This design was run with modified .lib files in place of the original ASAP7 PDK's. Gate delays, capacitances and power were changed (see the excerpt below), so these are not the results of the original ASAP7. The PDK's .lef, .gds and wire RC files are unchanged.

## config.mk

```make
export PLATFORM = asap7
export DESIGN_NAME = wm8731_cfg_seq
export DESIGN_NICKNAME = d
export VERILOG_FILES = /design/src/rtl/wm8731_pkg.sv /design/src/rtl/wm8731_cfg_seq.sv
export SDC_FILE = /design/constraint.sdc
export NUM_CORES = 1
export LEC_CHECK = 0
export BUFFER_PORTS_ARGS = -buffer_cell BUFx2_ASAP7_75t_R
export CAP_MARGIN = 20
export CORE_ASPECT_RATIO = 2
export CORE_MARGIN = 1.5
export CORE_UTILIZATION = 55
export CORNER = TC
export CTS_CLUSTER_DIAMETER = 8
export CTS_CLUSTER_SIZE = 28
export DETAILED_ROUTE_END_ITERATION = 16
export PLACE_DENSITY = 0.87
export SLEW_MARGIN = 20
export SYNTH_ARGS = -nofsm -noshare
export SYNTH_HDL_FRONTEND = slang
export SYNTH_SLANG_ARGS = --single-unit
export TC_NLDM_LIB_FILES = /design/modified/asap7sc7p5t_AO_RVT_TT_nldm_211120.lib /design/modified/asap7sc7p5t_INVBUF_RVT_TT_nldm_220122.lib /design/modified/asap7sc7p5t_OA_RVT_TT_nldm_211120.lib /design/modified/asap7sc7p5t_SIMPLE_RVT_TT_nldm_211120.lib /design/modified/asap7sc7p5t_SEQ_RVT_TT_nldm_220123.lib
```

## constraint.sdc

```tcl
# times in ps, capacitances in fF
create_clock -name clk -period 240 [get_ports clk]
set_input_delay 48 -clock clk [delete_from_list [all_inputs] [get_ports clk]]
set_output_delay 48 -clock clk [all_outputs]
set_load 1 [all_outputs]
```

## src/rtl/wm8731_pkg.sv

```systemverilog
// Shared types and constants for the WM8731 configuration sequencer:
// FSM state encoding, register-write entry format and the fixed init table.
package wm8731_pkg;

  localparam int IDX_W  = 4;
  localparam int CNT_W  = 16;
  localparam int N_REGS = 10;

  localparam logic [6:0] R_LHPOUT = 7'h02;

  typedef enum logic [2:0] {
    ST_PWRUP,
    ST_LOAD,
    ST_REQ,
    ST_WAIT_DONE,
    ST_GAP,
    ST_READY,
    ST_ERROR
  } state_t;

  typedef struct packed {
    logic [6:0] ra;
    logic [8:0] rd;
  } reg_entry_t;

  // Power-up order: reset, partial power-down, line/headphone levels,
  // path routing, interface format, then activate.
  function automatic reg_entry_t table_entry(input logic [IDX_W-1:0] idx);
    reg_entry_t e;
    case (idx)
      4'd0:    e = '{ra: 7'h0F, rd: 9'h000};
      4'd1:    e = '{ra: 7'h06, rd: 9'h010};
      4'd2:    e = '{ra: 7'h00, rd: 9'h017};
      4'd3:    e = '{ra: 7'h01, rd: 9'h017};
      4'd4:    e = '{ra: 7'h02, rd: 9'h079};
      4'd5:    e = '{ra: 7'h03, rd: 9'h079};
      4'd6:    e = '{ra: 7'h04, rd: 9'h012};
      4'd7:    e = '{ra: 7'h05, rd: 9'h000};
      4'd8:    e = '{ra: 7'h07, rd: 9'h002};
      4'd9:    e = '{ra: 7'h09, rd: 9'h001};
      default: e = '{ra: 7'h00, rd: 9'h000};
    endcase
    return e;
  endfunction

endpackage

```

## src/rtl/wm8731_cfg_seq.sv

```systemverilog
// WM8731 register-init sequencer driving a 2-wire write master.
// Optional headphone volume writes from READY: define WM8731_VOL_UPDATE_EN.
module wm8731_cfg_seq
  import wm8731_pkg::*;
#(
  parameter logic [6:0]  DEV_ADDR       = 7'h1A,
  parameter int unsigned PWRUP_CYCLES   = 50000,
  parameter int unsigned GAP_CYCLES     = 64,
  parameter int unsigned TIMEOUT_CYCLES = 4096
) (
  input  logic       clk,
  input  logic       reset_n,
  input  logic       cfg_go,
  output logic       i2c_start,
  output logic [6:0] i2c_addr,
  output logic       i2c_wr_rd,
  output logic [7:0] i2c_data_st,
  output logic [7:0] i2c_data_nd,
  input  logic       i2c_busy,
  input  logic       i2c_done,
  output logic       cfg_busy,
  output logic       cfg_done,
  output logic       cfg_err,
  output logic [3:0] cfg_idx
`ifdef WM8731_VOL_UPDATE_EN
  ,
  input  logic       vol_req,
  input  logic [6:0] vol_val,
  output logic       vol_ack
`endif
);

  localparam logic [CNT_W-1:0] PWRUP_LAST   = CNT_W'(PWRUP_CYCLES - 1);
  localparam logic [CNT_W-1:0] GAP_LAST     = CNT_W'(GAP_CYCLES - 1);
  localparam logic [CNT_W-1:0] TIMEOUT_LAST = CNT_W'(TIMEOUT_CYCLES - 1);
  localparam logic [IDX_W-1:0] LAST_IDX     = IDX_W'(N_REGS - 1);

  state_t           state_q, state_d;
  logic [IDX_W-1:0] idx_q, idx_d;
  logic [CNT_W-1:0] cnt_q, cnt_d, cnt_inc;
  logic             vol_mode_q, vol_mode_d;
  logic             out_en_q;
  logic             load_en;
  reg_entry_t       load_entry;
  logic [7:0]       data_st_q, data_nd_q;

  assign cnt_inc = (cnt_q == {CNT_W{1'b1}}) ? cnt_q : cnt_q + 1'b1;

  // State, index and shared counter; data bytes are captured on entry to
  // LOAD so they are stable for a full cycle before the start pulse.
  always_ff @(posedge clk or negedge reset_n) begin
    if (!reset_n) begin
      state_q    <= ST_PWRUP;
      idx_q      <= '0;
      cnt_q      <= '0;
      vol_mode_q <= 1'b0;
      out_en_q   <= 1'b0;
      data_st_q  <= '0;
      data_nd_q  <= '0;
    end else begin
      state_q    <= state_d;
      idx_q      <= idx_d;
      cnt_q      <= cnt_d;
      vol_mode_q <= vol_mode_d;
      out_en_q   <= 1'b1;
      if (load_en) begin
        data_st_q <= {load_entry.ra, load_entry.rd[8]};
        data_nd_q <= load_entry.rd[7:0];
      end
    end
  end

  always_comb begin
    state_d    = state_q;
    idx_d      = idx_q;
    cnt_d      = cnt_q;
    vol_mode_d = vol_mode_q;
    load_en    = 1'b0;
    load_entry = table_entry(idx_q);
    i2c_start  = 1'b0;

    case (state_q)
      ST_PWRUP: begin
        if (cnt_q >= PWRUP_LAST) begin
          state_d    = ST_LOAD;
          idx_d      = '0;
          cnt_d      = '0;
          load_en    = 1'b1;
          load_entry = table_entry(IDX_W'(0));
        end else begin
          cnt_d = cnt_inc;
        end
      end

      ST_LOAD: begin
        state_d = ST_REQ;
        cnt_d   = '0;
      end

      // Hold the request until the master is idle so start never overlaps busy.
      ST_REQ: begin
        cnt_d = '0;
        if (!i2c_busy) begin
          i2c_start = 1'b1;
          state_d   = ST_WAIT_DONE;
        end
      end

      ST_WAIT_DONE: begin
        if (i2c_done) begin
          state_d = ST_GAP;
          cnt_d   = '0;
        end else if (cnt_q >= TIMEOUT_LAST) begin
          state_d    = ST_ERROR;
          vol_mode_d = 1'b0;
        end else begin
          cnt_d = cnt_inc;
        end
      end

      ST_GAP: begin
        if (cnt_q >= GAP_LAST) begin
          cnt_d = '0;
          if (vol_mode_q) begin
            state_d    = ST_READY;
            vol_mode_d = 1'b0;
          end else if (idx_q == LAST_IDX) begin
            state_d = ST_READY;
          end else begin
            state_d    = ST_LOAD;
            idx_d      = idx_q + 1'b1;
            load_en    = 1'b1;
            load_entry = table_entry(idx_q + 1'b1);
          end
        end else begin
          cnt_d = cnt_inc;
        end
      end

      // A rerun request takes priority over a volume write.
      ST_READY: begin
        if (cfg_go) begin
          state_d    = ST_LOAD;
          idx_d      = '0;
          cnt_d      = '0;
          load_en    = 1'b1;
          load_entry = table_entry(IDX_W'(0));
        end
`ifdef WM8731_VOL_UPDATE_EN
        else if (vol_req) begin
          state_d    = ST_LOAD;
          cnt_d      = '0;
          vol_mode_d = 1'b1;
          load_en    = 1'b1;
          load_entry = '{ra: R_LHPOUT, rd: {1'b1, 1'b0, vol_val}};
        end
`endif
      end

      ST_ERROR: begin
        if (cfg_go) begin
          state_d    = ST_LOAD;
          idx_d      = '0;
          cnt_d      = '0;
          load_en    = 1'b1;
          load_entry = table_entry(IDX_W'(0));
        end
      end

      default: begin
        state_d = ST_PWRUP;
        cnt_d   = '0;
      end
    endcase
  end

  assign i2c_addr    = DEV_ADDR;
  assign i2c_wr_rd   = 1'b0;
  assign i2c_data_st = data_st_q;
  assign i2c_data_nd = data_nd_q;
  assign cfg_idx     = idx_q;
  assign cfg_done    = (state_q == ST_READY) || vol_mode_q;
  assign cfg_err     = (state_q == ST_ERROR);
  assign cfg_busy    = out_en_q && (state_q != ST_READY) && (state_q != ST_ERROR);

`ifdef WM8731_VOL_UPDATE_EN
  assign vol_ack = (state_q == ST_WAIT_DONE) && i2c_done && vol_mode_q;
`endif

endmodule

```

## asap7_excerpts/config.mk

```make
# From asap7/config.mk (excerpt)
# A value set with ?= is a default, which the design's own settings replace.
export DONT_USE_CELLS          = *x1p*_ASAP7* *xp*_ASAP7*
export DONT_USE_CELLS          += SDF* ICG*
export IO_PLACER_H             ?= M4
export IO_PLACER_V             ?= M5
export PLACE_DENSITY ?= 0.60
export MIN_ROUTING_LAYER       ?= M2
export MIN_CLK_ROUTING_LAYER   ?= M4
export MAX_ROUTING_LAYER       ?= M7
```

## asap7_excerpts/tech.lef

```lef
# From asap7/lef/asap7_tech_1x_201209.lef (excerpt)
LAYER M1
  TYPE ROUTING ;
  DIRECTION VERTICAL ;
  PITCH 0.036 ;
  WIDTH 0.018 ;
END M1
LAYER M2
  TYPE ROUTING ;
  DIRECTION HORIZONTAL ;
  WIDTH 0.018 ;
  PITCH 0.045 0.036 ;
END M2
LAYER M3
  TYPE ROUTING ;
  DIRECTION VERTICAL ;
  PITCH 0.036 ;
  WIDTH 0.018 ;
END M3
LAYER M4
  TYPE ROUTING ;
  DIRECTION HORIZONTAL ;
  PITCH 0.048 ;
  WIDTH 0.024 ;
END M4
LAYER M5
  TYPE ROUTING ;
  DIRECTION VERTICAL ;
  PITCH 0.048 ;
  WIDTH 0.024 ;
END M5
LAYER M6
  TYPE ROUTING ;
  DIRECTION HORIZONTAL ;
  PITCH 0.064 ;
  WIDTH 0.032 ;
END M6
LAYER M7
  TYPE ROUTING ;
  DIRECTION VERTICAL ;
  PITCH 0.064 ;
  WIDTH 0.032 ;
  TYPE ROUTING ;
  DIRECTION VERTICAL ;
END M7
# From asap7/lef/asap7sc7p5t_28_R_1x_220121a.lef (excerpt)
SITE asap7sc7p5t
  CLASS CORE ;
  SIZE 0.054 BY 0.270 ;
END asap7sc7p5t
```

## asap7_excerpts/setRC.tcl

```tcl
# From asap7/setRC.tcl (excerpt)
# kohm/um and fF/um, for estimates until the routed wires are extracted.
set_layer_rc -layer M2 -resistance 4.62311E-02 -capacitance 1.84542E-01
set_layer_rc -layer M3 -resistance 3.63251E-02 -capacitance 1.53955E-01
set_layer_rc -layer M4 -resistance 2.03083E-02 -capacitance 1.89434E-01
set_layer_rc -layer M5 -resistance 1.93005E-02 -capacitance 1.71593E-01
set_layer_rc -layer M6 -resistance 1.18619E-02 -capacitance 1.76146E-01
set_layer_rc -layer M7 -resistance 1.25311E-02 -capacitance 1.47030E-01
set_wire_rc -signal -resistance 3.23151E-02 -capacitance 1.73323E-01
set_wire_rc -clock -resistance 5.13971E-02 -capacitance 1.44549E-01
```

## asap7_excerpts/modified/cells.lib

```liberty
/* modified .lib (not the original values) */
/* An excerpt, not the whole library; the values are the modified ones that the flow read. It holds,
   for a selection of cell families, the type with the most total area after synthesis of run 1. It
   also covers part of the worst setup path after synthesis of run 1. Delay tables are given for
   some arcs of that path, cut to the rows and columns near its slews and loads. Where several
   tables fit an arc's edges, the slowest sets its delay; tables that set no delay on this path are
   left out. The other tables are samples, cut to their first index points. Units and nominal
   conditions, the same in each file, are given once. Everything else is left out. */
/* /design/modified/asap7sc7p5t_AO_RVT_TT_nldm_211120.lib (modified) */
library (asap7sc7p5t_AO_RVT_TT_nldm_211120) {
  delay_model : table_lookup;
  capacitive_load_unit (1,ff);
  leakage_power_unit : "1pW";
  time_unit : "1ps";
  voltage_unit : "1V";
  nom_voltage : 0.7;
  lu_table_template (delay_template_7x7_x1) {
    variable_1 : input_net_transition;
    variable_2 : total_output_net_capacitance;
  }
  cell (AO21x1_ASAP7_75t_R) {
    area : 0.08748;
    leakage_power () {
      value : 59.4532;
    }
    pin (Y) {
      direction : output;
      function : "(A1 * A2) + (B)";
      timing () {
        related_pin : "A1";
        timing_sense : positive_unate;
        timing_type : combinational;
        cell_rise (delay_template_7x7_x1) {
          index_1 ("5, 10, 20");
          index_2 ("0.72, 1.44, 2.88");
          values ( \
            "10.7702, 12.8842, 16.7254", \
            "11.4859, 13.5988, 17.4365", \
            "12.8004, 14.9156, 18.7611" \
          );
        }
      }
    }
    pin (A1) {
      direction : input;
      capacitance : 0.695031;
    }
    pin (A2) {
      direction : input;
      capacitance : 0.712525;
    }
    pin (B) {
      direction : input;
      capacitance : 0.713421;
    }
  }
}
/* /design/modified/asap7sc7p5t_INVBUF_RVT_TT_nldm_220122.lib (modified) */
library (asap7sc7p5t_INVBUF_RVT_TT_nldm_211120) {
  lu_table_template (delay_template_7x7_x1) {
    variable_1 : input_net_transition;
    variable_2 : total_output_net_capacitance;
  }
  power_lut_template (power_template_7x7_x1) {
    variable_1 : input_transition_time;
    variable_2 : total_output_net_capacitance;
  }
  cell (BUFx2_ASAP7_75t_R) {
    area : 0.0729;
    leakage_power () {
      value : 106.412;
    }
    pin (Y) {
      direction : output;
      function : "A";
      internal_power () {
        related_pin : "A";
        rise_power (power_template_7x7_x1) {
          index_1 ("5, 10");
          index_2 ("1.44, 2.88, 5.76");
          values ( \
            "0.128607, 0.134757, 0.140311", \
            "0.12591, 0.131549, 0.137838" \
          );
        }
      }
    }
    pin (A) {
      direction : input;
      capacitance : 0.598392;
    }
  }
  cell (BUFx6f_ASAP7_75t_R) {
    area : 0.1458;
    pin (Y) {
      direction : output;
      function : "A";
      timing () {
        related_pin : "A";
        timing_sense : positive_unate;
        timing_type : combinational;
        cell_fall (delay_template_7x7_x1) {
          index_1 ("5, 10, 20");
          index_2 ("5.76, 11.52");
          values ( \
            "13.2161, 15.9608", \
            "14.5534, 17.3036", \
            "17.1396, 19.8901" \
          );
        }
      }
    }
    pin (A) {
      direction : input;
      capacitance : 1.34721;
    }
  }
  cell (INVx1_ASAP7_75t_R) {
    area : 0.04374;
    leakage_power () {
      value : 34.788;
    }
    pin (Y) {
      direction : output;
      function : "!A";
      timing () {
        related_pin : "A";
        timing_sense : negative_unate;
        timing_type : combinational;
        cell_rise (delay_template_7x7_x1) {
          index_1 ("5, 10, 20");
          index_2 ("0.72, 1.44");
          values ( \
            "4.48965, 6.39681", \
            "5.65458, 7.55034", \
            "7.53558, 9.92459" \
          );
        }
      }
      internal_power () {
        related_pin : "A";
        rise_power (power_template_7x7_x1) {
          index_1 ("5, 10, 20");
          index_2 ("0.72, 1.44, 2.88");
          values ( \
            "0.0948293, 0.0973105, 0.0989867", \
            "0.0906649, 0.0930056, 0.0937225", \
            "0.0892047, 0.0906844, 0.0936257" \
          );
        }
      }
    }
    pin (A) {
      direction : input;
      capacitance : 0.669522;
    }
  }
}
/* /design/modified/asap7sc7p5t_OA_RVT_TT_nldm_211120.lib (modified) */
library (asap7sc7p5t_OA_RVT_TT_nldm_211120) {
  lu_table_template (delay_template_7x7_x1) {
    variable_1 : input_net_transition;
    variable_2 : total_output_net_capacitance;
  }
  cell (OA211x2_ASAP7_75t_R) {
    area : 0.11664;
    pin (Y) {
      direction : output;
      function : "(A1 * B * C) + (A2 * B * C)";
      timing () {
        related_pin : "B";
        timing_sense : positive_unate;
        timing_type : combinational;
        when : "(A1 * A2 * C)";
        cell_fall (delay_template_7x7_x1) {
          index_1 ("10, 20");
          index_2 ("1.44, 2.88, 5.76");
          values ( \
            "19.5228, 21.6654, 25.0522", \
            "21.272, 23.4043, 26.814" \
          );
        }
      }
    }
    pin (A1) {
      direction : input;
      capacitance : 0.600353;
    }
    pin (A2) {
      direction : input;
      capacitance : 0.635797;
    }
    pin (B) {
      direction : input;
      capacitance : 0.484389;
    }
    pin (C) {
      direction : input;
      capacitance : 0.497478;
    }
  }
  cell (OA21x2_ASAP7_75t_R) {
    area : 0.10206;
    leakage_power () {
      value : 96.0239;
    }
    pin (Y) {
      direction : output;
      function : "(A1 * B) + (A2 * B)";
    }
    pin (A1) {
      direction : input;
      capacitance : 0.682261;
    }
    pin (A2) {
      direction : input;
      capacitance : 0.719416;
    }
    pin (B) {
      direction : input;
      capacitance : 0.704364;
    }
  }
}
/* /design/modified/asap7sc7p5t_SIMPLE_RVT_TT_nldm_211120.lib (modified) */
library (asap7sc7p5t_SIMPLE_RVT_TT_nldm_211120) {
  lu_table_template (delay_template_7x7_x1) {
    variable_1 : input_net_transition;
    variable_2 : total_output_net_capacitance;
  }
  cell (AND3x1_ASAP7_75t_R) {
    area : 0.08748;
    leakage_power () {
      value : 51.3876;
    }
    pin (Y) {
      direction : output;
      function : "(A * B * C)";
    }
    pin (A) {
      direction : input;
      capacitance : 0.57796;
    }
    pin (B) {
      direction : input;
      capacitance : 0.541955;
    }
    pin (C) {
      direction : input;
      capacitance : 0.541244;
    }
  }
  cell (AND3x2_ASAP7_75t_R) {
    area : 0.10206;
    pin (Y) {
      direction : output;
      function : "(A * B * C)";
      timing () {
        related_pin : "B";
        timing_sense : positive_unate;
        timing_type : combinational;
        cell_rise (delay_template_7x7_x1) {
          index_1 ("5, 10, 20, 40");
          index_2 ("1.44, 2.88, 5.76");
          values ( \
            "25.3926, 29.2348, 35.6231", \
            "26.4441, 30.2944, 36.684", \
            "28.5564, 32.3903, 38.7743", \
            "32.5643, 36.4158, 42.8029" \
          );
        }
      }
    }
    pin (A) {
      direction : input;
      capacitance : 0.578649;
    }
    pin (B) {
      direction : input;
      capacitance : 0.539789;
    }
    pin (C) {
      direction : input;
      capacitance : 0.572432;
    }
  }
  cell (NAND2x1_ASAP7_75t_R) {
    area : 0.08748;
    leakage_power () {
      value : 55.6537;
    }
    pin (Y) {
      direction : output;
      function : "(!A) + (!B)";
    }
    pin (A) {
      direction : input;
      capacitance : 1.01989;
    }
    pin (B) {
      direction : input;
      capacitance : 1.02004;
    }
  }
  cell (NAND2x2_ASAP7_75t_R) {
    area : 0.1458;
    pin (Y) {
      direction : output;
      function : "(!A) + (!B)";
      timing () {
        related_pin : "B";
        timing_sense : negative_unate;
        timing_type : combinational;
        cell_rise (delay_template_7x7_x1) {
          index_1 ("5, 10");
          index_2 ("1.44, 2.88");
          values ( \
            "6.24768, 8.49537", \
            "7.51535, 9.74236" \
          );
        }
      }
    }
    pin (A) {
      direction : input;
      capacitance : 1.97971;
    }
    pin (B) {
      direction : input;
      capacitance : 2.10071;
    }
  }
  cell (NOR2x1_ASAP7_75t_R) {
    area : 0.08748;
    leakage_power () {
      value : 86.9866;
    }
    pin (Y) {
      direction : output;
      function : "(!A * !B)";
      timing () {
        related_pin : "A";
        timing_sense : negative_unate;
        timing_type : combinational;
        cell_rise (delay_template_7x7_x1) {
          index_1 ("5, 10");
          index_2 ("0.72, 1.44");
          values ( \
            "8.35653, 10.8827", \
            "9.71036, 12.2565" \
          );
        }
      }
    }
    pin (A) {
      direction : input;
      capacitance : 1.23167;
    }
    pin (B) {
      direction : input;
      capacitance : 1.25113;
    }
  }
  cell (OR3x1_ASAP7_75t_R) {
    area : 0.08748;
    leakage_power () {
      value : 80.0171;
    }
    pin (Y) {
      direction : output;
      function : "(A) + (B) + (C)";
    }
    pin (A) {
      direction : input;
      capacitance : 0.538273;
    }
    pin (B) {
      direction : input;
      capacitance : 0.503286;
    }
    pin (C) {
      direction : input;
      capacitance : 0.503547;
    }
  }
  cell (OR4x1_ASAP7_75t_R) {
    area : 0.10206;
    pin (Y) {
      direction : output;
      function : "(A) + (B) + (C) + (D)";
      timing () {
        related_pin : "B";
        timing_sense : positive_unate;
        timing_type : combinational;
        cell_fall (delay_template_7x7_x1) {
          index_1 ("20, 40");
          index_2 ("1.44, 2.88");
          values ( \
            "28.7069, 33.257", \
            "31.8995, 36.4775" \
          );
        }
      }
    }
    pin (A) {
      direction : input;
      capacitance : 0.542519;
    }
    pin (B) {
      direction : input;
      capacitance : 0.502188;
    }
    pin (C) {
      direction : input;
      capacitance : 0.498477;
    }
    pin (D) {
      direction : input;
      capacitance : 0.516181;
    }
  }
  cell (TIEHIx1_ASAP7_75t_R) {
    area : 0.04374;
    leakage_power () {
      value : 0.517331;
    }
    pin (H) {
      direction : output;
      function : "1";
    }
  }
  cell (XNOR2x2_ASAP7_75t_R) {
    area : 0.16038;
    leakage_power () {
      value : 212.883;
    }
    pin (Y) {
      direction : output;
      function : "(A * B) + (!A * !B)";
      timing () {
        related_pin : "A";
        timing_sense : positive_unate;
        timing_type : combinational;
        when : "B";
        cell_rise (delay_template_7x7_x1) {
          index_1 ("5, 10, 20");
          index_2 ("1.44, 2.88");
          values ( \
            "16.3112, 19.0639", \
            "17.1712, 19.9236", \
            "18.8458, 21.589" \
          );
        }
      }
    }
    pin (A) {
      direction : input;
      capacitance : 0.914296;
    }
    pin (B) {
      direction : input;
      capacitance : 0.883927;
    }
  }
}
/* /design/modified/asap7sc7p5t_SEQ_RVT_TT_nldm_220123.lib (modified) */
library (asap7sc7p5t_SEQ_RVT_TT_nldm_220123) {
  lu_table_template (delay_template_7x7) {
    variable_1 : input_net_transition;
    variable_2 : total_output_net_capacitance;
  }
  power_lut_template (passive_power_template_7x1) {
    variable_1 : input_transition_time;
  }
  cell (DFFASRHQNx1_ASAP7_75t_R) {
    area : 0.37908;
    leakage_power () {
      value : 219.302;
    }
    pin (QN) {
      direction : output;
      function : "IQN";
      timing () {
        related_pin : "CLK";
        timing_sense : non_unate;
        timing_type : rising_edge;
        cell_fall (delay_template_7x7) {
          index_1 ("5, 10, 20");
          index_2 ("2.88, 5.76");
          values ( \
            "45.7069, 54.8388", \
            "46.8829, 56.0147", \
            "49.1682, 58.3016" \
          );
        }
      }
    }
    pin (CLK) {
      direction : input;
      capacitance : 0.449012;
      internal_power () {
        when : "(!D * !RESETN * !SETN * !QN)";
        rise_power (passive_power_template_7x1) {
          index_1 ("5, 10");
          values ( \
            "0.141517, 0.139977" \
          );
        }
      }
    }
    pin (D) {
      direction : input;
      capacitance : 0.544829;
    }
    pin (RESETN) {
      direction : input;
      capacitance : 0.717596;
    }
    pin (SETN) {
      direction : input;
      capacitance : 1.04707;
    }
    ff (IQN,IQNN) {
      clear : "!SETN";
      clocked_on : "CLK";
      next_state : "!D";
      preset : "!RESETN";
    }
  }
}
```

Results with the modified .lib:
* Use of the excerpt's cells after synthesis of run 1
Instances and area:
- DFFASRHQNx1 | count 33, total area 12.510 µm²
- BUFx2 | count 25, total area 1.822 µm²
- INVx1 | count 37, total area 1.618 µm²
- AND3x1 | count 16, total area 1.400 µm²
- AO21x1 | count 15, total area 1.312 µm²
- NAND2x1 | count 14, total area 1.225 µm²
- OR3x1 | count 12, total area 1.050 µm²
- OA21x2 | count 10, total area 1.021 µm²
- NOR2x1 | count 9, total area 0.787 µm²
- AND3x2 | count 7, total area 0.714 µm²
- OR4x1 | count 7, total area 0.714 µm²
- OA211x2 | count 6, total area 0.700 µm²
- XNOR2x2 | count 3, total area 0.481 µm²
- BUFx6f | count 2, total area 0.292 µm²
- NAND2x2 | count 2, total area 0.292 µm²
- TIEHIx1 | count 1, total area 0.044 µm²
- other types (22) | count 67, total area 8.588 µm²
- total | count 266, total area 34.569 µm²

* Worst setup path after synthesis of run 1, arc by arc
No wires, ideal clock.
Start of the path: path type reg2reg, launch clock arrival 0.0 ps
Arcs:
- DFFASRHQNx1 | arc CLK to QN, edges rise to fall, input slew 0.0 ps, fanout 7, output load 5.24 fF, arc delay 52.0 ps
- OR5x1 | arc C to Y, edges fall to fall, input slew 36.1 ps, fanout 4, output load 2.76 fF, arc delay 41.8 ps
- OR4x1 | arc B to Y, edges fall to fall, input slew 21.2 ps, fanout 4, output load 2.69 fF, arc delay 32.9 ps
- OA211x2 | arc B to Y, edges fall to fall, input slew 19.0 ps, fanout 1, output load 1.35 fF, arc delay 21.0 ps
- BUFx6f | arc A to Y, edges fall to fall, input slew 8.1 ps, fanout 7, output load 6.87 fF, arc delay 14.6 ps
- BUFx12f | arc A to Y, edges fall to fall, input slew 9.1 ps, fanout 10, output load 11.78 fF, arc delay 14.8 ps
- NAND2x2 | arc B to Y, edges fall to rise, input slew 9.0 ps, fanout 2, output load 1.74 fF, arc delay 7.7 ps
- AND3x2 | arc B to Y, edges rise to rise, input slew 11.3 ps, fanout 1, output load 0.54 fF, arc delay 24.3 ps
At the end point: arrival time 209.0 ps, data required time 227.1 ps, setup slack 18.1 ps

Results with the modified .lib:
==> impl_metrics.yaml, run 1 <==
timing:
  timing.final.crit_share: 0.9525
  holdWs_ps: 29.09
  drv_slew: 0
  setup_viol_count_final: 0
  fin_setup_tns_ps: 0
  tightest_slew_ps: 107.6
  clock_skew_ps: 2.946
  hold_viol: 0
  relSlewSlack: 0.6637
  rsz0062_at_grt: "false"
  maxClockFrequency_ghz: 4.375
  period_needed_ps: 228.6
  postLayoutSetupSlackWorst_ps: 11.41
worst_setup_path:
  critPathKind: "register to register"
  cp_max_fo: 13
  regToRegStartpoint: "cnt_q[1]$_DFFE_PN0P_"
  slowest_stage: "DFFASRHQNx1"
  crit_chain: "NOR3x1, AND4x1, OA31x2, NAND2x1, AND3x2"
  cp-start-kind: "register"
  cp_top_family: "simple AND/OR/NAND/NOR gates"
  required_ps: 267
  arrival_ps: 255
  cp_slowest_stage_delay_ps: 50
  rr_endpoint: "cnt_q[4]$_DFFE_PN0P_"
  r2r_cells: 5
  cp-end-kind: "register"
  path_buf_inv: 0
  r2r_slack_ps: 11
logic_synthesis:
  synth.area.top_cells: "DFFASRHQNx1 36%, BUFx2 5.3%, INVx1 4.7%"
  seq_area_frac_synth: 0.3619
  syn_avg_cell_area_um2: 0.1300
  mappedNetlistArea_um2: 34.57
  synth_common_cells: "37 x INVx1, 33 x DFFASRHQNx1, 25 x BUFx2"
  ys.warnings.count: 1
  ys_types: 38
  ys.flop_type: "DFFASRHQNx1"
  synth_top_area_cell: "DFFASRHQNx1"
  postSynthCellCount: 266
  synth_most_common_cell: "INVx1"
  async_flop_share: 1.000
  synth-seq-cells: 33
  synth_top_area_share: 0.3619
routing:
  routedLengthm2_um: 203
  drc_errors: 0
  wl_m3_um: 423
  wl_per_cell_um: 1.711
  routed_wl_um: 700
  vias_per_cell: 6.174
  drt_iter0_drc: 27
  vias: 2525
  ant_nets: 0
  wl_m4_um: 42
  first_pass_iters: 3
clocking:
  numCtsBuffers: 5
  cts_setup_buffers: 0
  htree_levels: 2
  clock_latency_ps: 41
  clkSlewWorstSetupHoldPaths_ps: 15
  cts.repair.resized: 0
  clock_path_buffers: 2
  numClockSinks: 33
  cts_tree: "built"
  cts_root_buf: "BUFx4"
  cts_hold_repair.buffers: 0
power:
  leakage_nw: 20.95
  power_density_mw_per_mm2: 11570
  vdd_drop_max_v: 0.006196
cells_and_area:
  stdcell_count: 409
  area_growth_pct: 16.58
  diodes: 0
  nFillCells: 364
  fin_nets: 331
  fin_util: 0.6545
  drive_above_1_share: 0.2936
global_route:
  grt_pass1_wl_mm: 1.124
  grt_pass1_vias: 2427
  grt_overflow: 0
  grt_max_degree: 34
  grt_usage: 0.07103
place:
  pre_cts_ws_ps: 15.96
  routabilityCongestion: 0.5259
  portBuffers: 23
  dp.cells: 399
  dp_hpwl_um: 552.6
floorplanning:
  initial_core_util: 0.5614
  fp-row-count: 41
  die-width_um: 8.605
  coreArea_um2: 61.57
  die_h_um: 14.21
  ioPinCount: 37
  die_area_um2: 122.3
min_path:
  hold_class: "input port to async pin"
outcome:
  status: "finished clean"
flow_run:
  maxCapViolCount: 0
state kept, by name, indices dropped and copies added, names as in the netlist:
register     flops
cnt_q           16
cfg_idx          4
i2c_data_nd      5
state_q          3
i2c_data_st      4
out_en_q         1
through the flow:
step	total power, W	cell area (um^2)
2_1_floorplan	0.0003243	36.54
3_3_place_gp	0.0003559	39.25
3_5_place_dp	0.0003578	39.25
4_1_cts	0.0004619	40.12
5_1_grt	0.0004877	40.30
6_report	0.0004661	40.30
cells in the final DEF, fill, tap and decap left out, types with 10 or more instances in the layout:
master / instances
TIELOx1: 10
BUFx3: 13
TIEHIx1: 37
AND3x1: 16
AO21x1: 15
BUFx2: 24
INVx1: 37
NAND2x1: 14
DFFASRHQNx1: 33
OA21x2: 10
OR3x1: 12
layout make-up:
type | instances | area [um^2] | area share
well taps | 82 | 2.391 | 0.05933
flip-flops and latches | 33 | 12.51 | 0.3104
inverters | 37 | 1.618 | 0.04016
repair buffers | 37 | 2.960 | 0.07344
clock buffers | 8 | 0.8748 | 0.02171
tie cells | 47 | 2.056 | 0.05101
multi-input cells | 165 | 17.89 | 0.4439
cells by family (layout without fill, tap and decap cells):
family / after synthesis / count (layout) / synth area share
xor+xnor: 3 / 3 / 0.01392
buf+inv: 66 / 82 / 0.1181
other cells: 2 / 47 / 0.002531
simple gates: 96 / 96 / 0.2661
compound gates: 66 / 66 / 0.2375
flops: 33 / 33 / 0.3619
how the worst max path moves through the flow:
stage          slack [ps]                    from                   end  cells past startpoint
2_1_floorplan          18    cnt_q[8]$_DFFE_PN0P_  cnt_q[5]$_DFFE_PN0P_                      7
3_3_place_gp           18    cnt_q[1]$_DFFE_PN0P_  cnt_q[1]$_DFFE_PN0P_                      5
3_5_place_dp           16    cnt_q[1]$_DFFE_PN0P_  cnt_q[1]$_DFFE_PN0P_                      5
4_1_cts                 7  state_q[1]$_DFFE_PN0P_             i2c_start                      4
5_1_grt                 5    cnt_q[1]$_DFFE_PN0P_  cnt_q[4]$_DFFE_PN0P_                      5
6_report               11    cnt_q[1]$_DFFE_PN0P_  cnt_q[4]$_DFFE_PN0P_                      5
metal layers:
metal / vias up / share of wire / track usage
M7: - / 0 / 0
M6: 0 / 0 / 0
M5: 0 / 0.044 / 0.03191
M4: 31 / 0.060 / 0.01694
M3: 139 / 0.60 / 0.1757
M2: 1371 / 0.29 / 0.1155
M1: 984 / - / -
power by group:
part / leakage (nW) / internal, W / switching, W
Sequential: 3.85 / 0.0000721 / 0.0000287
Combinational: 16.3 / 0.0000974 / 0.000166
Clock: 0.838 / 0.0000472 / 0.0000550
Note: power is estimated with default switching activity, not from simulation.
==> run 2, diff against run 1 <==
--- a/config.mk
+++ b/config.mk
@@ -9,12 +9,12 @@
 export CAP_MARGIN = 20
 export CORE_ASPECT_RATIO = 2
 export CORE_MARGIN = 1.5
-export CORE_UTILIZATION = 55
+export CORE_UTILIZATION = 53
 export CORNER = TC
 export CTS_CLUSTER_DIAMETER = 8
 export CTS_CLUSTER_SIZE = 28
 export DETAILED_ROUTE_END_ITERATION = 16
-export PLACE_DENSITY = 0.87
+export PLACE_DENSITY = 0.88
 export SLEW_MARGIN = 20
 export SYNTH_ARGS = -nofsm -noshare
 export SYNTH_HDL_FRONTEND = slang
==> constraint.sdc (replaced) <==
# times in ps, capacitances in fF
create_clock -name clk -period 190 [get_ports clk]
set_input_delay 38 -clock clk [delete_from_list [all_inputs] [get_ports clk]]
set_output_delay 38 -clock clk [all_outputs]
set_load 1 [all_outputs]
Results with the modified .lib:
==> run 2 against run 1 <==
The flow now finishes with violations (setup timing). Critical endpoint is now cnt_q[3]$_DFFE_PN0P_. Maximum frequency grew 13%. Register-to-register slack got worse by 23 ps. Power grew 58%. Die area increased by 2.7%. Highest routed layer unchanged. First-iteration DRC count rose to 3.3 times the previous value.
==> impl_metrics.yaml, run 2 (synthesized netlist as in run 1, its figures left out) <==
outcome:
  status: "finished, violations left"
  violations: "setup timing"
clocking:
  numClockSinks: 33
  clkSlewWorstSetupHoldPaths_ps: 15
  cts_hold_repair.buffers: 0
  numCtsBuffers: 5
  clock_path_buffers: 2
  htree_levels: 2
  clock_latency_ps: 40
  cts_root_buf: "BUFx4"
  cts_tree: "built"
routing:
  vias_per_cell: 6.280
  vias: 2983
  drt_iter0_drc: 90
  wl_per_cell_um: 1.844
  ant_nets: 0
  first_pass_iters: 4
  routed_wl_um: 876
  drc_errors: 0
flow_run:
  maxCapViolCount: 0
timing:
  relSlewSlack: 0.6586
  postLayoutSetupSlackWorst_ps: -11.58
  fin_setup_tns_ps: -196.1
  clock_skew_ps: 2.503
  period_needed_ps: 201.6
  drv_slew: 0
  hold_viol: 0
  tightest_slew_ps: 109.2
  maxClockFrequency_ghz: 4.961
  rsz0062_at_grt: "true"
  timing.final.crit_share: 1.061
  setup_viol_count_final: 33
min_path:
  hold_class: "input port to async pin"
global_route:
  grt_pass1_wl_mm: 1.353
  grt_overflow: 0
  grt_pass1_vias: 2892
  grt_usage: 0.08334
  grt_max_degree: 34
worst_setup_path:
  r2r_slack_ps: -12
  rr_endpoint: "cnt_q[3]$_DFFE_PN0P_"
  arrival_ps: 229
  cp_max_fo: 7
  r2r_cells: 7
  cp-end-kind: "register"
  critPathKind: "register to register"
  cp-start-kind: "register"
  regToRegStartpoint: "state_q[1]$_DFFE_PN0P_"
  required_ps: 218
cells_and_area:
  largest_reg_flops: 16
  final_common_cell: "BUFx3"
  regMostFlops: "cnt_q"
  fin_nets: 397
  drive_above_1_share: 0.4453
  diodes: 0
  area_growth_pct: 37.12
  stdcell_count: 475
  fin_area_um2: 47.40
  nFillCells: 314
  final_cell_mix: "70 x BUFx3, 37 x TIEHIx1, 35 x INVx1, 33 x DFFASRHQNx1, 23 x BUFx2"
floorplanning:
  coreArea_um2: 62.77
  ioPinCount: 37
  die-width_um: 8.710
  die_area_um2: 125.6
  die_h_um: 14.42
  fp-row-count: 41
  initial_core_util: 0.5508
power:
  power.total_w: 0.0007381
  power_density_mw_per_mm2: 15570
  vdd_drop_max_v: 0.008903
  leakage_nw: 32.07
place:
  dp_hpwl_um: 648.1
  dp.cells: 445
  portBuffers: 23
  post_dp_cell_area_um2: 43.58
  routabilityCongestion: 0.5440
[run 2: area by class of cell]
cell class | count | area [um^2] | area share
multi-input combinational | 166 | 18.72 | 0.3950
sequential | 33 | 12.51 | 0.2639
timing repair buffer | 102 | 9.331 | 0.1969
tap | 82 | 2.391 | 0.05045
tie | 47 | 2.056 | 0.04337
inverter | 37 | 1.662 | 0.03507
clock buffer | 8 | 0.7290 | 0.01538
[run 2: report_power, final]
part	switching (W)	internal, W	total [W]	leakage, nW
logic	0.000283	0.000227	0.000509	27.6
clock network	0.0000681	0.0000468	0.000115	0.625
registers	0.0000227	0.0000910	0.000114	3.85
total	0.000374	0.000364	0.000738	32.1
[run 2: how the worst max path moves through the flow]
stage	start	end	slack, ps
2_1_floorplan	cnt_q[8]$_DFFE_PN0P_	cnt_q[5]$_DFFE_PN0P_	-32
3_3_place_gp	cnt_q[0]$_DFFE_PN0P_	state_q[0]$_DFFE_PN0P_	-10
3_5_place_dp	cnt_q[0]$_DFFE_PN0P_	state_q[0]$_DFFE_PN0P_	-13
4_1_cts	state_q[1]$_DFFE_PN0P_	cfg_busy	-8
5_1_grt	state_q[1]$_DFFE_PN0P_	i2c_start	-14
6_report	state_q[1]$_DFFE_PN0P_	cnt_q[3]$_DFFE_PN0P_	-12
[run 2: metal layers]
layer	global-route usage	routed length, um	vias up
M2	0.1267	231	1608
M5	0.03420	47	0
M3	0.2140	541	206
M7	0	0	-
M6	0	0	0
M4	0.01929	55	51
M1	-	-	1118
[run 2: critical path, stage by stage (launching register included)]
cell	delay (ps)
DFFASRHQNx1	43
BUFx3	18
BUFx6f	14
OR4x2	34
BUFx3	17
OA211x2	25
NAND2x1	12
AND3x2	24
[run 2: what timing repair did]
| action | CTS | global route |
|---|---|---|
| resized for setup | 16 | 15 |
| endpoints found under the setup margin | 34 | 35 |
| setup buffers | 11 | 9 |
| pin swaps | 18 | 17 |
| cloned | 1 | 1 |
[run 2: per-stage QoR]
stage	hold slack [ps]	setup slack, ps	util
after detailed placement	39.20	-13.46	0.6943
after CTS	20.94	-8.174	0.7352
after floorplan	23.61	-31.61	-
after global routing	18.88	-13.89	0.7552
final	20.15	-11.58	0.7552
after global placement	38.41	-10.19	0.6943
==> run 3, diff against run 2 <==
--- a/config.mk
+++ b/config.mk
@@ -15,6 +15,7 @@
 export CTS_CLUSTER_SIZE = 28
 export DETAILED_ROUTE_END_ITERATION = 16
 export PLACE_DENSITY = 0.88
+export SKIP_CTS_REPAIR_TIMING = 1
 export SLEW_MARGIN = 20
 export SYNTH_ARGS = -nofsm -noshare
 export SYNTH_HDL_FRONTEND = slang
Results with the modified .lib:
==> run 3 against run 2 <==
The run still ends with setup timing unresolved. Maximum frequency decreased by 0.67%. First-iteration DRC count increased by 13%. Setup slack worse by 1.4 ps. Hold slack lost 0.76 ps. Die area unchanged.
==> impl_metrics.yaml, run 3 (synthesized netlist as in run 1, its figures left out) <==
routing:
  routedLengthm2_um: 232
  wl_m3_um: 541
  routed_wl_um: 882
  wl_m4_um: 58
  drc_errors: 0
  wl_per_cell_um: 1.885
  vias_per_cell: 6.318
  vias: 2957
  first_pass_iters: 3
  drt_iter0_drc: 102
  ant_nets: 0
worst_setup_path:
  path_buf_inv: 1
  r2r_slack_ps: -13
  crit_chain: "OR4x1, OR4x1, BUFx3, AND3x4, NAND2x1, AND3x1"
  cp_top_family: "simple AND/OR/NAND/NOR gates"
  required_ps: 217
  startpoint: "cnt_q[0]$_DFFE_PN0P_"
  crit_top_cell: "OR4x1"
  arrival_ps: 229
  slowest_stage: "DFFASRHQNx1"
  cp-end-kind: "register"
  cp-start-kind: "register"
  regToRegStartpoint: "cnt_q[0]$_DFFE_PN0P_"
  cp_slowest_stage_delay_ps: 51
  cp_max_fo: 4
  critPathKind: "register to register"
flow_run:
  maxCapViolCount: 0
global_route:
  grt_busiest_layer: "M3"
  grt_usage: 0.07608
  grt_overflow: 0
  grt_pass1_wl_mm: 1.247
  m4_usage: 0.01607
  grt_max_degree: 34
  grtUsagem3: 0.1940
  grt_use_m2: 0.1186
  grt_pass1_vias: 2721
clocking:
  clock_latency_ps: 40
  cts_root_buf: "BUFx4"
  clkSlewWorstSetupHoldPaths_ps: 16
  htree_levels: 2
  clock_path_buffers: 2
  numClockSinks: 33
  numCtsBuffers: 5
  cts_tree: "built"
floorplanning:
  ioPinCount: 37
  fp-row-count: 41
  die_h_um: 14.42
  die-width_um: 8.710
  coreArea_um2: 62.77
  initial_core_util: 0.5508
  die_area_um2: 125.6
cells_and_area:
  regMostFlops: "cnt_q"
  final_cell_mix: "66 x BUFx3, 37 x TIEHIx1, 35 x INVx1, 33 x DFFASRHQNx1, 23 x BUFx2"
  stdcell_count: 468
  nFillCells: 319
  drive_above_1_share: 0.4301
  largest_reg_flops: 16
  area_growth_pct: 34.67
  fin_util: 0.7417
  final_common_cell: "BUFx3"
  fin_nets: 390
  diodes: 0
timing:
  period_needed_ps: 202.9
  timing.final.crit_share: 1.068
  relSlewSlack: 0.6642
  rsz0062_at_grt: "true"
  drv_slew: 0
  postLayoutSetupSlackWorst_ps: -12.95
  fin_setup_tns_ps: -255.1
  clock_skew_ps: 2.735
  setup_viol_count_final: 33
  maxClockFrequency_ghz: 4.927
  hold_viol: 0
  holdWs_ps: 19.39
  tightest_slew_ps: 107.4
outcome:
  status: "finished, violations left"
  violations: "setup timing"
place:
  portBuffers: 23
  routabilityCongestion: 0.5440
  dp.cells: 445
  dp_hpwl_um: 648.1
power:
  vdd_drop_max_v: 0.01057
  power_density_mw_per_mm2: 15420
  leakage_nw: 30.67
min_path:
  hold_class: "input port to async pin"
## run 3: stage by stage
stage / power, W / cell area [um^2] / setup WS [ps]
after global placement: 0.0005309 / 43.58 / -10.19
final: 0.0007180 / 46.55 / -12.95
after CTS: 0.0006526 / 44.31 / -22.94
after floorplan: 0.0004194 / 36.77 / -31.61
after detailed placement: 0.0005363 / 43.58 / -13.46
after global routing: 0.0007414 / 46.55 / -16.20
## run 3: final cells by class
type,count,area [um^2],area share
tap,82,2.391,0.05136
multi-input combinational,166,18.69,0.4015
inverter,37,1.662,0.03570
tie,47,2.056,0.04416
sequential,33,12.51,0.2687
clock buffer,8,0.7290,0.01566
timing repair buffer,95,8.515,0.1829
## run 3: path summary, 6_finish.rpt
check                                                  end  depth (start not counted)
worst max-delay path                 cnt_q[10]$_DFFE_PN0P_                          6
worst min-delay path                state_q[1]$_DFFE_PN0P_                          1
worst max register to register       cnt_q[10]$_DFFE_PN0P_                          6
worst min register to register  i2c_data_st[1]$_DFFE_PN0P_                          1
max in group asynchronous            cnt_q[10]$_DFFE_PN0P_                          1
min in group clk                    state_q[0]$_DFFE_PN0P_                          4
## run 3: where the power goes
| part | internal [W] | leakage [nW] | switching (W) | total (W) |
|---|---|---|---|---|
| combinational | 0.000209 | 26.2 | 0.000279 | 0.000488 |
| sequential | 0.0000910 | 3.85 | 0.0000238 | 0.000115 |
| clock | 0.0000468 | 0.625 | 0.0000682 | 0.000115 |
## run 3: routing by layer
metal	part of all wire	up-vias
M1	-	1104
M2	0.26	1583
M3	0.61	215
M4	0.066	55
M5	0.056	0
M6	0	0
M7	0	-
